==> config.mk <==
export PLATFORM = asap7
export DESIGN_NAME = rms_sequencer_flat
export DESIGN_NICKNAME = d
export VERILOG_FILES = /design/src/rtl/rms_sequencer_if.sv /design/src/rtl/rms_sequencer.sv /design/src/flat_wrapper.sv
export SDC_FILE = /design/constraint.sdc
export NUM_CORES = 1
export LEC_CHECK = 0
export ABC_AREA = 1
export BUFFER_PORTS_ARGS = -buffer_cell BUFx2_ASAP7_75t_R
export CORE_MARGIN = 1.5
export CORE_UTILIZATION = 41
export CORNER = TC
export DETAILED_ROUTE_END_ITERATION = 10
export SKIP_CTS_REPAIR_TIMING = 1
export SYNTH_ARGS = -nofsm -noshare
export SYNTH_HDL_FRONTEND = slang
export SYNTH_SLANG_ARGS = --single-unit
==> constraint.sdc <==
# times in ps, capacitances in fF
create_clock -name clk -period 366 [get_ports clk]
set_clock_uncertainty 20 [all_clocks]
set_input_delay 18.3 -clock clk [delete_from_list [all_inputs] [get_ports clk]]
set_output_delay 18.3 -clock clk [all_outputs]
set_load 2 [all_outputs]
==> src/rtl/rms_sequencer_if.sv <==
// Shared instruction/data memory port between the sequencer and the memory.
// The sequencer holds mem_req until mem_ack, a single-cycle pulse, completes the transfer.
interface rms_sequencer_if;
    logic mem_req;       // transfer request, held until acknowledged
    logic mem_we;        // write qualifier for mem_req
    logic mem_addr_src;  // 0 = PC, 1 = ALUout
    logic mem_ack;       // transfer done, one-cycle pulse

    modport master (
        output mem_req,
        output mem_we,
        output mem_addr_src,
        input  mem_ack
    );

    modport slave (
        input  mem_req,
        input  mem_we,
        input  mem_addr_src,
        output mem_ack
    );
endinterface

==> src/rtl/rms_sequencer.sv <==
// rms_sequencer: multi-cycle Moore control FSM for the 16-bit core.
// It decodes the opcode and steps through fetch, immediate fetch, execute,
// memory and write-back phases. At each phase it drives the register-management
// strobes and the PC, IR, ALU and memory controls. Every output is a registered
// decode of the next state, so the outputs change only on clock edges.
module rms_sequencer #(
    parameter int OPW         = 4,
    parameter int ALUOPW      = 3,
    parameter int MEM_TIMEOUT = 15
) (
    input  logic              clk,
    input  logic              reset_n,
    rms_sequencer_if.master   memBus,
    input  logic [OPW-1:0]    op,
    input  logic              cmp_result,
    output logic              pc_write,
    output logic [1:0]        pc_src,
    output logic              ir_write,
    output logic              writeImR,
    output logic              RegR1,
    output logic              RegR2,
    output logic              RegW1,
    output logic              RegW2,
    output logic              writeCR,
    output logic [1:0]        RegSrc,
    output logic              ALUsrc,
    output logic [ALUOPW-1:0] ALUop,
    output logic              cmpne,
    output logic              cmpeq,
    output logic              save,
    output logic              restore,
    output logic              halted,
    output logic              bus_err
);

    typedef enum logic [3:0] {
        OP_ADD  = 4'h0, OP_SUB = 4'h1, OP_AND = 4'h2, OP_OR  = 4'h3,
        OP_SLT  = 4'h4, OP_ADDI = 4'h5, OP_LW = 4'h6, OP_SW  = 4'h7,
        OP_BEQ  = 4'h8, OP_BNE = 4'h9, OP_JAL = 4'hA, OP_RET = 4'hB,
        OP_IN   = 4'hC, OP_OUT = 4'hD, OP_LI  = 4'hE, OP_HALT = 4'hF
    } opcode_t;

    typedef enum logic [3:0] {
        S_FETCH, S_DECODE, S_IMM, S_EXEC, S_MEM,
        S_WB, S_WB_CR, S_BR, S_JMP, S_HALT
    } state_t;

    // All registered control outputs, cleared as a group on reset.
    typedef struct packed {
        logic              memReq;
        logic              memWe;
        logic              memAddrSrc;
        logic              pcWrite;
        logic [1:0]        pcSrc;
        logic              irWrite;
        logic              writeImR;
        logic              regR1;
        logic              regR2;
        logic              regW1;
        logic              regW2;
        logic              writeCR;
        logic [1:0]        regSrc;
        logic              aluSrc;
        logic [ALUOPW-1:0] aluOp;
        logic              cmpne;
        logic              cmpeq;
        logic              save;
        logic              restore;
        logic              halted;
    } ctrl_t;

    localparam logic [1:0] PC_INC = 2'b00;  // PC + 1
    localparam logic [1:0] PC_BR  = 2'b01;  // branch target
    localparam logic [1:0] PC_REG = 2'b10;  // A (jump / return)

    localparam logic [1:0] SRC_IMR = 2'b00;
    localparam logic [1:0] SRC_MEM = 2'b01;
    localparam logic [1:0] SRC_ALU = 2'b10;
    localparam logic [1:0] SRC_A   = 2'b11;

    localparam int             CNTW      = $clog2(MEM_TIMEOUT + 1);
    localparam logic [CNTW-1:0] LAST_WAIT = CNTW'(MEM_TIMEOUT - 1);

    state_t          state;
    state_t          nextState;
    ctrl_t           ctrl;
    ctrl_t           nxt;
    logic [CNTW-1:0] waitCnt;
    logic [3:0]      opc;
    logic            memState;
    logic            ackTaken;
    logic            waiting;
    logic            timeoutHit;

    assign opc = op[3:0];

    // An ack counts only while a request is actually on the bus. This filters
    // stray acks outside memory states and acks that outlive a reset.
    assign memState   = (state == S_FETCH) || (state == S_IMM) || (state == S_MEM);
    assign ackTaken   = memState && memBus.mem_req && memBus.mem_ack;
    assign waiting    = memState && memBus.mem_req && !memBus.mem_ack;
    assign timeoutHit = waiting && (waitCnt == LAST_WAIT);

    // Controls presented on entry to EXEC; the ALU adds A+imm for ADDI/LW/SW.
    function automatic ctrl_t execCtrl(input logic [3:0] code);
        ctrl_t c;
        c = '0;
        case (code)
            OP_ADD, OP_SUB, OP_AND, OP_OR, OP_SLT: begin
                c.aluSrc = 1'b1;
                c.aluOp  = ALUOPW'(code[2:0]);
            end
            OP_BEQ: c.cmpeq   = 1'b1;
            OP_BNE: c.cmpne   = 1'b1;
            OP_JAL: c.save    = 1'b1;
            OP_RET: c.restore = 1'b1;
            OP_IN: begin
                c.regW2  = 1'b1;
                c.regSrc = SRC_A;
            end
            OP_OUT: c.regW1 = 1'b1;
            OP_LI: begin
                c.regW2  = 1'b1;
                c.regSrc = SRC_IMR;
            end
            default: c.aluSrc = 1'b0;
        endcase
        return c;
    endfunction

    // Data-phase request: address from ALUout, write only for SW.
    function automatic ctrl_t memCtrl(input logic [3:0] code);
        ctrl_t c;
        c            = '0;
        c.memReq     = 1'b1;
        c.memAddrSrc = 1'b1;
        c.memWe      = (code == OP_SW);
        return c;
    endfunction

    // Next-state and next-output decode.
    always_comb begin
        // NOTE: every variable gets a default before the case so no path leaves it unassigned (no latch).
        nextState = state;
        nxt       = '0;
        if (timeoutHit) begin
            nextState  = S_HALT;
            nxt.halted = 1'b1;
        end else begin
            case (state)
                S_FETCH: begin
                    if (ackTaken) begin
                        nextState   = S_DECODE;
                        nxt.irWrite = 1'b1;
                        nxt.pcWrite = 1'b1;
                        nxt.regR1   = 1'b1;
                        nxt.regR2   = 1'b1;
                    end else begin
                        // Also raises the request after reset or after the SW gap cycle.
                        nxt.memReq = 1'b1;
                    end
                end
                S_DECODE: begin
                    case (opc)
                        OP_ADDI, OP_LW, OP_SW, OP_BEQ, OP_BNE, OP_JAL, OP_LI: begin
                            nextState  = S_IMM;
                            nxt.memReq = 1'b1;
                        end
                        OP_HALT: begin
                            nextState  = S_HALT;
                            nxt.halted = 1'b1;
                        end
                        default: begin
                            nextState = S_EXEC;
                            nxt       = execCtrl(opc);
                        end
                    endcase
                end
                S_IMM: begin
                    if (ackTaken) begin
                        nextState    = S_EXEC;
                        nxt          = execCtrl(opc);
                        nxt.writeImR = 1'b1;
                        nxt.pcWrite  = 1'b1;
                    end else begin
                        nxt.memReq = 1'b1;
                    end
                end
                S_EXEC: begin
                    case (opc)
                        OP_ADD, OP_SUB, OP_AND, OP_OR, OP_ADDI: begin
                            nextState  = S_WB;
                            nxt.regW2  = 1'b1;
                            nxt.regSrc = SRC_ALU;
                        end
                        OP_SLT: begin
                            // AltB result goes to CR (r57) through write port 1.
                            nextState   = S_WB_CR;
                            nxt.regW1   = 1'b1;
                            nxt.writeCR = 1'b1;
                        end
                        OP_LW, OP_SW: begin
                            nextState = S_MEM;
                            nxt       = memCtrl(opc);
                        end
                        OP_BEQ, OP_BNE: begin
                            nextState = S_BR;
                            if (cmp_result) begin
                                nxt.pcWrite = 1'b1;
                                nxt.pcSrc   = PC_BR;
                            end
                        end
                        OP_JAL: begin
                            // Link value reaches write port 2 through the ALU output path.
                            nextState   = S_JMP;
                            nxt.pcWrite = 1'b1;
                            nxt.pcSrc   = PC_REG;
                            nxt.regW2   = 1'b1;
                            nxt.regSrc  = SRC_ALU;
                        end
                        OP_RET: begin
                            nextState   = S_JMP;
                            nxt.pcWrite = 1'b1;
                            nxt.pcSrc   = PC_REG;
                        end
                        default: begin
                            nextState  = S_FETCH;
                            nxt.memReq = 1'b1;
                        end
                    endcase
                end
                S_MEM: begin
                    if (ackTaken) begin
                        if (opc == OP_LW) begin
                            nextState  = S_WB;
                            nxt.regW2  = 1'b1;
                            nxt.regSrc = SRC_MEM;
                        end else begin
                            // Enter FETCH with the request low for one cycle to keep a bus gap.
                            nextState = S_FETCH;
                        end
                    end else begin
                        nxt = memCtrl(opc);
                    end
                end
                S_WB, S_WB_CR, S_BR, S_JMP: begin
                    nextState  = S_FETCH;
                    nxt.memReq = 1'b1;
                end
                S_HALT: nxt.halted = 1'b1;
                default: begin
                    nextState  = S_FETCH;
                    nxt.memReq = 1'b1;
                end
            endcase
        end
    end

    // State, registered outputs, wait counter and sticky bus error.
    always_ff @(posedge clk or negedge reset_n) begin
        if (!reset_n) begin
            state   <= S_FETCH;
            ctrl    <= '0;
            waitCnt <= '0;
            bus_err <= 1'b0;
        end else begin
            // NOTE: sequential state uses non-blocking assignments so all registers update together.
            state   <= nextState;
            ctrl    <= nxt;
            waitCnt <= (waiting && !timeoutHit) ? waitCnt + CNTW'(1) : '0;
            if (timeoutHit) begin
                bus_err <= 1'b1;
            end
        end
    end

    assign memBus.mem_req      = ctrl.memReq;
    assign memBus.mem_we       = ctrl.memWe;
    assign memBus.mem_addr_src = ctrl.memAddrSrc;
    assign pc_write            = ctrl.pcWrite;
    assign pc_src              = ctrl.pcSrc;
    assign ir_write            = ctrl.irWrite;
    assign writeImR            = ctrl.writeImR;
    assign RegR1               = ctrl.regR1;
    assign RegR2               = ctrl.regR2;
    assign RegW1               = ctrl.regW1;
    assign RegW2               = ctrl.regW2;
    assign writeCR             = ctrl.writeCR;
    assign RegSrc              = ctrl.regSrc;
    assign ALUsrc              = ctrl.aluSrc;
    assign ALUop               = ctrl.aluOp;
    assign cmpne               = ctrl.cmpne;
    assign cmpeq               = ctrl.cmpeq;
    assign save                = ctrl.save;
    assign restore             = ctrl.restore;
    assign halted              = ctrl.halted;

endmodule

==> src/flat_wrapper.sv <==
// flat-port wrapper written by rule: the top's interface ports become plain ports
module rms_sequencer_flat 
#(
    parameter int OPW         = 4,
    parameter int ALUOPW      = 3,
    parameter int MEM_TIMEOUT = 15
)
  (clk, reset_n, op, cmp_result, pc_write, pc_src, ir_write, writeImR, RegR1, RegR2, RegW1, RegW2, writeCR, RegSrc, ALUsrc, ALUop, cmpne, cmpeq, save, restore, halted, bus_err, memBus_mem_req, memBus_mem_we, memBus_mem_addr_src, memBus_mem_ack);
  rms_sequencer_if memBus_i ();
  input  logic clk;
  input  logic reset_n;
  input  logic [OPW-1:0] op;
  input  logic cmp_result;
  output logic pc_write;
  output logic [1:0] pc_src;
  output logic ir_write;
  output logic writeImR;
  output logic RegR1;
  output logic RegR2;
  output logic RegW1;
  output logic RegW2;
  output logic writeCR;
  output logic [1:0] RegSrc;
  output logic ALUsrc;
  output logic [ALUOPW-1:0] ALUop;
  output logic cmpne;
  output logic cmpeq;
  output logic save;
  output logic restore;
  output logic halted;
  output logic bus_err;
  output wire logic [$bits(memBus_i.mem_req)-1:0] memBus_mem_req;
  output wire logic [$bits(memBus_i.mem_we)-1:0] memBus_mem_we;
  output wire logic [$bits(memBus_i.mem_addr_src)-1:0] memBus_mem_addr_src;
  input wire logic [$bits(memBus_i.mem_ack)-1:0] memBus_mem_ack;
  assign memBus_mem_req = memBus_i.mem_req;
  assign memBus_mem_we = memBus_i.mem_we;
  assign memBus_mem_addr_src = memBus_i.mem_addr_src;
  assign memBus_i.mem_ack = memBus_mem_ack;
  rms_sequencer #(.OPW(OPW), .ALUOPW(ALUOPW), .MEM_TIMEOUT(MEM_TIMEOUT)) u_core (.clk(clk), .reset_n(reset_n), .memBus(memBus_i), .op(op), .cmp_result(cmp_result), .pc_write(pc_write), .pc_src(pc_src), .ir_write(ir_write), .writeImR(writeImR), .RegR1(RegR1), .RegR2(RegR2), .RegW1(RegW1), .RegW2(RegW2), .writeCR(writeCR), .RegSrc(RegSrc), .ALUsrc(ALUsrc), .ALUop(ALUop), .cmpne(cmpne), .cmpeq(cmpeq), .save(save), .restore(restore), .halted(halted), .bus_err(bus_err));
endmodule
# == Word level (Yosys, flattened, before mapping) ==
# Index checks and enable logic that the tools add are counted.
# totals
register_bits,33
latch_bits,0
ramBits,0
rom_bits,0
in_bits,8
output_inout_bits,25
elab_cells,120
memories,0
# op_classes
addsub,1
multipliers,0
div_mod_pow,0
magnitude_cmp,0
eq_ne,25
shift,0
n_mux,48
bitwise_logic,0
reduce_logical,23
# op_table
op,count
one-hot mux 13 bit (4 select lines),1
== test 4 bit (second input constant),10
one-hot mux 2 bit (4 select lines),3
one-hot mux 4 bit (6 select lines),1
2-to-1 mux 23 bit,1
2-to-1 mux 21 bit,1
== test 4 x 3 -> 1 bit (second input constant),5
2-to-1 mux 4 bit,5
one-hot mux 4 bit (5 select lines),1
2-to-1 mux 1 bit,19
== test 4 x 2 -> 1 bit (second input constant),4
2-to-1 mux 13 bit,1
2-to-1 mux 11 bit,1
one-hot mux 1 bit (5 select lines),2
OR reduction 10 bit,1
OR reduction 2 bit,5
OR reduction 5 bit,2
2-to-1 mux 3 bit,3
!= test 3 x 1 -> 1 bit (second input constant),3
== test 4 x 1 -> 1 bit (second input constant),2
logical NOT 4 bit,2
2-to-1 mux 2 bit,4
one-hot mux 4 bit (2 select lines),1
OR reduction 8 bit,1
11 further kinds,18

# == Logic depth before layout (Yosys ltp) ==
# Gate-level depths: netlist (run 1).
# logic_depth
word_depth,9
depth_mapped,9
mapped_depth_nobuf,8

# == Least setup slack after synthesis (run 1) ==
# No wires, ideal clock.
# synth_timing
path_type,reg-to-reg
from,reg u_core.state[0]
to,reg u_core.state[0]
setup_time_ps,21.8
t_arrival_ps,240.9
t_required_ps,324.2
setup_slack_ps,83.2
stages_incl_launch_ff,7
path_buffers,0
period_less_slack_ps,282.8
cell_sequence,DFFASRHQNx1 INVx1 AND4x1 NOR2x1 INVx1 NOR2x1 NOR2x2
# synth_between
elab_chain_cells,8
word_cells_on_any_way,19
cone_classes,eq/ne (9); mux (2); reduce/logical (8)
# synth_lines
item,line_no,text
"start, declared",rms_sequencer.sv:84,state_t state;
"start signal, assigned",rms_sequencer.sv:268,state <= nextState;
== test 4 x 2 -> 1 bit or logical NOT 4 bit (tied branches),"rms_sequencer.sv:99, rms_sequencer.sv:150",
logical OR 1 bit (2 in series),rms_sequencer.sv:99,assign memState = (state == S_FETCH) || (state == S_IMM) || (state == S_MEM);
logical AND 1 bit,"rms_sequencer.sv:100, rms_sequencer.sv:101",
logical AND 1 bit,rms_sequencer.sv:101,assign waiting = memState && memBus.mem_req && !memBus.mem_ack;
logical AND 1 bit,rms_sequencer.sv:102,assign timeoutHit = waiting && (waitCnt == LAST_WAIT);
!= test 3 x 1 -> 1 bit (no source line) or != test 2 x 1 -> 1 bit (tied branches),--,
AND reduction 4 bit (no source line),--,
# Parallel ways exist; a longest one is shown, timed or not.
# A chain may end at the register's enable or synchronous reset.

==> results by group, run 1 <==
Global routing
  • Pin count of the biggest net entering global routing: 32
  • GRT Total Usage: 4.94%
  • Vias in the first global route: 1,616
  • Remaining Overflow, GRT: 0
  • First-pass GRT wire length: 778 um

STA
  • Hold Fails Final Rpt: 0
  • Endpoints failing setup: 0
  • Worst slew margin: 57.9%
  • Final setup TNS: 0 ps
  • Max Slew Vio Count: 0
  • RSZ-0062 raised after global routing: no
  • Setup slack after layout: 49.5 ps
  • Tmin final: 316 ps
  • Slew @ Worst Pin: 135 ps
  • Minimum hold slack: 2.09 ps
  • Fmax: 3160 MHz
  • Period utilization: 86.5%

Final layout
  • Synth-to-layout area growth: 23.6%
  • Commonest non-fill, non-tap cell in the layout: BUFx2
  • ANT cells: 0
  • Most frequent cells in the layout: BUFx2, INVx1, DFFASRHQNx1, TIEHIx1, NOR2x1
  • Share of layout cells above drive strength 1: 32.0%
  • Core Util, Final: 52.7%
  • Nets: 285

Placed design
  • I/O Buffers: 32
  • Dpl hpwl: 382 um
  • Pre-CTS setup slack: 61.0 ps
  • GP Congestion: 0.494

Clock tree
  • Root buffer cell: BUFx2
  • Sink Count: 31
  • Clock-pin slew on the worst setup and hold paths: 30 ps
  • CTS H-tree lvls: 2
  • Clock latency on the worst-skew pair: 51 ps
  • TritonCTS Buffers: 5
  • TritonCTS clock tree: built
  • Clock Path Buffers: 2

Synth
  • Register area share after synthesis: 43.5%
  • Mapped Cells: 202
  • Area of the mapped netlist: 27.0 sq um
  • Syn Area/Cell: 0.134 sq um
  • Yosys reg bits: 31
  • Post-synth cell types: 34
  • Syn. warnings: 1

Drt
  • Post-route ant nets: 0
  • DR vias: 1,791
  • Detailed Route Iter0 Violations: 68
  • DR DRC count: 0
  • DR vias/cell: 5.33
  • Routed wire length: 473 um
  • Pre-antenna DRT Iters: 2
  • Routed wire per std cell: 1.41 um

Pwr
  • Lkg Pwr: 23.1 nW
  • Flop pwr share: 30.9%
  • Peak supply drop: 0.00257 V
  • Internal Power: 0.000190 W
  • Combinational share of power: 48.9%
  • Sw frac: 45.0%
  • P per Cell Area: 10,300 mW/mm^2
  • NetSw: 0.000156 W
  • Clock share of power: 20.2%
  • Total Power: 0.000345 W

Floorplanning
  • Die Y: 11.1 um
  • Die area: 124 sq um
  • Effective utilization at floorplan: 42.6%
  • Io pins: 33
  • Core area: 63.4 sq um
  • FP Rows: 29
  • Die width: 11.1 um

Worst setup path
  • Arrival time worst endpoint: 331 ps
  • CP Class: reg -> reg
  • Startpoint types: register
  • WP data required: 381 ps
  • CP max FO: 11
  • Worst Setup End Kind: register

Status
  • Outcome: complete, no violations

Job
  • Max cap viols: 0

Min path
  • Hold/Removal Path Class: in -> reg
-- kinds of logic after synthesis --
| group | share of synthesized area [%] |
|---|---|
| other cells | 0.162 |
| compound gates | 9.87 |
| buf+inv | 11.8 |
| simple gates | 34.1 |
| xor+xnor | 0.593 |
| flops | 43.5 |
-- registers in the layout, indices dropped and copies added (netlist names), 2 cells and up --
register,cells
u_core.state,4
u_core.RegSrc,2
u_core.pc_src,2
u_core.ALUop,3
u_core.waitCnt,4
-- per-stage QoR --
step | cells | area [sq um]
2_1_floorplan | 232 | 28.4
5_1_grt | 336 | 33.4
6_report | 336 | 33.4
4_1_cts | 319 | 32.2
3_5_place_dp | 311 | 31.4
3_3_place_gp | 311 | 31.4
-- cell type report --
type | instances | area (sq um)
inverters | 45 | 2.17
well taps | 58 | 1.69
repair buffers | 49 | 3.57
clock inverters | 1 | 0.0729
flip-flops and latches | 31 | 11.8
fillers | 365 | 30.0
multi-input cells | 114 | 12.1
tie cells | 31 | 1.36
clock buffers | 7 | 0.744
-- Yosys cell counts, drive strengths merged --
cell type / number / area share [%]
NOR2: 25 / 8.3
NAND2: 27 / 9.6
XNOR2: 1 / 0.59
TIEHI: 1 / 0.16
NOR3: 4 / 2.9
OAI21: 8 / 3.5
DFFASRHQN: 31 / 43
AND4: 4 / 1.5
OR4: 3 / 1.2
AOI22: 1 / 0.54
NAND3: 3 / 2.3
AND3: 13 / 4.6
INV: 45 / 8.0
OR3: 2 / 0.65
AOI21: 5 / 2.2
AND2: 9 / 3.1
OAI22: 1 / 0.54
OA21: 3 / 1.1
BUF: 11 / 3.8
AOI211: 1 / 0.65
OA211: 1 / 0.43
AO21: 3 / 0.97
-- metal layers --
metal,global-route usage (%),vias to the layer above,wire [um]
M2,11.1,970,189
M7,0,-,0
M5,2.15,0,21
M3,9.14,70,225
M6,0,0,0
M4,1.85,23,37
M1,-,728,-
-- critical path, cell delays in order (launching register included) --
cell	delay, ps
DFFASRHQNx1	97
NAND3x2	30
INVx2	16
AND4x1	70
AND4x1	44
BUFx2	19
-- final timing paths --
| kind | startpoint | to | slack, ps | depth (start not counted) |
|---|---|---|---|---|
| max | u_core.state[2]$_DFFE_PN0P_ | u_core.cmpne$_DFF_PN0_ | 50 | 5 |
| min reg2reg | u_core.bus_err$_DFFE_PN0P_ | u_core.bus_err$_DFFE_PN0P_ | 35 | 1 |
| min | memBus_mem_ack | u_core.waitCnt[3]$_DFF_PN0_ | 2 | 4 |
| max in group asynchronous | reset_n | u_core.pc_src[0]$_DFF_PN0_ | 280 | 4 |
| min in group asynchronous | reset_n | u_core.writeCR$_DFF_PN0_ | 12 | 4 |
| max reg2reg | u_core.state[2]$_DFFE_PN0P_ | u_core.cmpne$_DFF_PN0_ | 50 | 5 |
-- power groups by stage --
stage          combinational, W   clock, W  sequential [W]
2_1_floorplan          0.000149          0        0.000106
3_3_place_gp           0.000167          0        0.000109
3_5_place_dp           0.000167          0        0.000109
4_1_cts                0.000168  0.0000720        0.000107
5_1_grt                0.000179  0.0000745        0.000108
6_report               0.000169  0.0000699        0.000107
Note: power is estimated with default switching activity, not from simulation.
==> inputs of run 2 (changes only) <==
- CORE_UTILIZATION: 41 -> 40
==> results by group, run 2 (same netlist as run 1, synthesis figures left out) <==
Clock tree
  • Root buffer cell: BUFx2
  • TritonCTS clock tree: built
  • Clock-pin slew on the worst setup and hold paths: 30 ps
  • Clock latency on the worst-skew pair: 51 ps
  • Sink Count: 31
  • Clock Path Buffers: 2
  • CTS H-tree lvls: 2
  • TritonCTS Buffers: 5

Pwr
  • Combinational share of power: 48.7%
  • Internal Power: 0.000189 W
  • Flop pwr share: 30.9%
  • Clock share of power: 20.5%
  • Sw frac: 45.3%
  • P per Cell Area: 10,400 mW/mm^2
  • NetSw: 0.000156 W
  • Peak supply drop: 0.00283 V
  • Lkg Pwr: 22.8 nW

Drt
  • Detailed Route Iter0 Violations: 35
  • DR vias: 1,741
  • Routed wire length: 458 um
  • DR DRC count: 0
  • Routed wire per std cell: 1.37 um
  • Post-route ant nets: 0
  • DR vias/cell: 5.20
  • Pre-antenna DRT Iters: 2

Worst setup path
  • CP max FO: 11
  • CP Class: reg -> reg
  • Startpoint types: register
  • Worst Setup End Kind: register
  • WP data required: 381 ps
  • Arrival time worst endpoint: 331 ps

Final layout
  • Synth-to-layout area growth: 23.0%
  • Share of layout cells above drive strength 1: 31.3%
  • Most frequent cells in the layout: BUFx2, INVx1, DFFASRHQNx1, TIEHIx1, NOR2x1
  • ANT cells: 0
  • Commonest non-fill, non-tap cell in the layout: BUFx2
  • Nets: 282

STA
  • Tmin final: 316 ps
  • Max Slew Vio Count: 0
  • RSZ-0062 raised after global routing: no
  • Worst slew margin: 58.1%
  • Slew @ Worst Pin: 134 ps
  • Final setup TNS: 0 ps
  • Fmax: 3170 MHz
  • Setup slack after layout: 50.2 ps
  • Endpoints failing setup: 0
  • Hold Fails Final Rpt: 1
  • Period utilization: 86.3%
  • Minimum hold slack: -0.472 ps

Status
  • Violated checks: hold timing
  • Outcome: finished with violations

Placed design
  • I/O Buffers: 32
  • GP Congestion: 0.489
  • Dpl hpwl: 372 um
  • Pre-CTS setup slack: 61.3 ps

Global routing
  • First-pass GRT wire length: 764 um
  • GRT Total Usage: 4.76%
  • Remaining Overflow, GRT: 0
  • Vias in the first global route: 1,653
  • Pin count of the biggest net entering global routing: 32

Floorplanning
  • Core area: 66.5 sq um
  • Io pins: 33
  • Die area: 126 sq um
  • FP Rows: 30
  • Effective utilization at floorplan: 40.7%
  • Die width: 11.2 um
  • Die Y: 11.2 um

Min path
  • Hold/Removal Path Class: in -> reg

Job
  • Max cap viols: 0
==> run 2: critical path: stages, from the launching register on <==
cell	delay, ps
DFFASRHQNx1	96
NAND3x2	30
INVx2	16
AND4x1	71
AND4x1	45
BUFx2	19
==> run 2: stage by stage <==
step                power [W]  area (sq um)  util [%]  std cells  hold slack [ps]
CTS                  0.000345          32.2      48.5        321            -35.8
detailed placement   0.000276          31.4      47.3        313             25.1
global route         0.000360          33.3      50.0        335           -0.139
floorplan            0.000255          28.4         -        232            -22.9
global placement     0.000276          31.4      47.3        313             25.2
finish               0.000345          33.3      50.0        335           -0.472
==> run 2: layout make-up <==
class / count / area [sq um]
Tap cell: 60 / 1.75
Inverter: 45 / 2.17
Fill cell: 368 / 33.2
Clock buffer: 7 / 0.744
Timing Repair Buffer: 46 / 3.35
Clock inverter: 1 / 0.0729
Tie cell: 31 / 1.36
Multi-Input combinational cell: 114 / 12.1
Sequential cell: 31 / 11.8
==> run 2: power groups by stage <==
stage	Clock, W	Sequential (W)	Combinational [W]
floorplan	0	0.000106	0.000149
global placement	0	0.000109	0.000167
detailed placement	0	0.000109	0.000167
CTS	0.0000711	0.000107	0.000168
global route	0.0000740	0.000108	0.000178
finish	0.0000708	0.000107	0.000168
==> run 2: final timing paths <==
path	startpoint	end	slack, ps	depth (start not counted)
max in group asynchronous	reset_n	u_core.writeCR$_DFF_PN0_	282	4
worst min-delay path	op[2]	u_core.memBus.mem_addr_src$_DFF_PN0_	-0.5	4
min in group asynchronous	reset_n	u_core.waitCnt[2]$_DFF_PN0_	11	4
worst min register to register	u_core.bus_err$_DFFE_PN0P_	u_core.bus_err$_DFFE_PN0P_	35	1
worst max register to register	u_core.state[2]$_DFFE_PN0P_	u_core.cmpne$_DFF_PN0_	50	5
worst max-delay path	u_core.state[2]$_DFFE_PN0P_	u_core.cmpne$_DFF_PN0_	50	5
==> run 2: layer usage <==
metal / global-route usage (%) / vias up / wire, um
M1: - / 723 / -
M2: 10.2 / 935 / 185
M3: 9.15 / 63 / 218
M4: 1.93 / 20 / 34
M5: 2.03 / 0 / 20
M6: 0 / 0 / 0
M7: 0 / - / 0
==> inputs of run 3 (changes only) <==
- MAX_ROUTING_LAYER: not set -> M5
- SLEW_MARGIN: not set -> 20
==> results by group, run 3 (same netlist as run 1, synthesis figures left out) <==
Clock tree
  • CTS H-tree lvls: 2
  • TritonCTS Buffers: 5
  • Clock Path Buffers: 2
  • TritonCTS clock tree: built
  • Root buffer cell: BUFx2
  • Clock latency on the worst-skew pair: 50 ps
  • Clock-pin slew on the worst setup and hold paths: 28 ps
  • Sink Count: 31

Placed design
  • Dpl hpwl: 374 um
  • I/O Buffers: 32
  • GP Congestion: 0.535

Global routing
  • Remaining Overflow, GRT: 0
  • GRT Total Usage: 6.31%
  • First-pass GRT wire length: 779 um
  • Pin count of the biggest net entering global routing: 32
  • Vias in the first global route: 1,682

Floorplanning
  • Effective utilization at floorplan: 40.7%
  • FP Rows: 30
  • Die Y: 11.2 um
  • Io pins: 33
  • Die area: 126 sq um
  • Core area: 66.5 sq um
  • Die width: 11.2 um

Status
  • Outcome: complete, no violations

STA
  • RSZ-0062 raised after global routing: no
  • Tmin final: 318 ps
  • Max Slew Vio Count: 0
  • Worst slew margin: 58.8%
  • Fmax: 3140 MHz
  • Final setup TNS: 0 ps
  • Period utilization: 86.9%
  • Slew @ Worst Pin: 132 ps
  • Endpoints failing setup: 0
  • Hold Fails Final Rpt: 0

Drt
  • WL M2: 179 um
  • Routed wire per std cell: 1.37 um
  • Pre-antenna DRT Iters: 2
  • Detailed Route Iter0 Violations: 32
  • Routed wire length: 457 um
  • Post-route ant nets: 0
  • DR vias/cell: 5.30
  • DR DRC count: 0
  • DR vias: 1,765
  • Detail Route M4 WL: 41 um
  • M3 wire len: 212 um

Final layout
  • Share of layout cells above drive strength 1: 30.8%
  • Core Util, Final: 49.8%
  • Multi-input combinational cell area: 12.1 sq um
  • ANT cells: 0
  • Most frequent cells in the layout: BUFx2, INVx1, DFFASRHQNx1, TIEHIx1, NOR2x1
  • Filler instances: 394
  • Storage element area: 11.8 sq um
  • Nets: 281
  • Commonest non-fill, non-tap cell in the layout: BUFx2
  • Synth-to-layout area growth: 22.4%

Worst setup path
  • CP Class: reg -> reg
  • Arrival time worst endpoint: 331 ps
  • CP max FO: 11
  • WP data required: 379 ps
  • Startpoint types: register
  • Crit path launch: u_core.state[2]$_DFFE_PN0P_
  • Worst Setup End Kind: register
  • R2R depth: 5
  • Worst flop-to-flop path startpoint: u_core.state[2]$_DFFE_PN0P_

Pwr
  • Lkg Pwr: 22.6 nW
  • Peak supply drop: 0.00262 V
  • P per Cell Area: 10,300 mW/mm^2

Min path
  • Hold/Removal Path Class: in -> reg
  • Hold depth: 4
  • HP Start: op[1]

Job
  • Max cap viols: 0
[run 3: metrics by stage]
step / cell area, sq um / setup WS (ps) / power, W / cells / hold WS (ps)
2_1_floorplan: 28.4 / 83.2 / 0.000255 / 232 / -22.9
3_3_place_gp: 31.4 / 62.9 / 0.000276 / 313 / 25.2
3_5_place_dp: 31.4 / 60.0 / 0.000276 / 313 / 25.1
4_1_cts: 32.2 / 58.5 / 0.000342 / 320 / -34.2
5_1_grt: 33.1 / 38.2 / 0.000357 / 333 / 0.142
6_report: 33.1 / 47.9 / 0.000341 / 333 / 0.211
[run 3: worst paths after layout]
kind / endpoint / slack (ps)
worst max-delay path: u_core.cmpne$_DFF_PN0_ / 48
worst min-delay path: u_core.RegW1$_DFF_PN0_ / 0.2
worst max register to register: u_core.cmpne$_DFF_PN0_ / 48
worst min register to register: u_core.bus_err$_DFFE_PN0P_ / 35
max in group asynchronous: u_core.RegW1$_DFF_PN0_ / 280
min in group asynchronous: u_core.waitCnt[3]$_DFF_PN0_ / 12
[run 3: area by class of cell]
type	count	share of cell area (%)
repair buffers	45	9.91
tie cells	31	4.10
well taps	60	5.28
inverters	45	6.56
multi-input cells	114	36.4
flip-flops and latches	31	35.5
clock buffers	7	2.25
[run 3: metal layers]
metal  vias to the layer above  global-route usage (%)  share of wire [%]
M4                          20                    2.02                9.0
M1                         719                       -                  -
M3                          76                    8.97                 46
M2                         950                    10.6                 39
M5                           0                    2.36                5.0
M6                           0                       -                  0
M7                           -                       -                  0
[run 3: where the power goes]
part           switching, W  total (W)  internal, W
Sequential        0.0000162   0.000107    0.0000904
Clock             0.0000325  0.0000669    0.0000344
Combinational      0.000105   0.000168    0.0000632
Total              0.000153   0.000341     0.000188
[run 3: critical path, cell delays in order, from the launching register on]
cell         delay, ps
DFFASRHQNx1         96
NAND3x2             30
INVx2               17
AND4x1              71
AND4x1              45
BUFx2               19
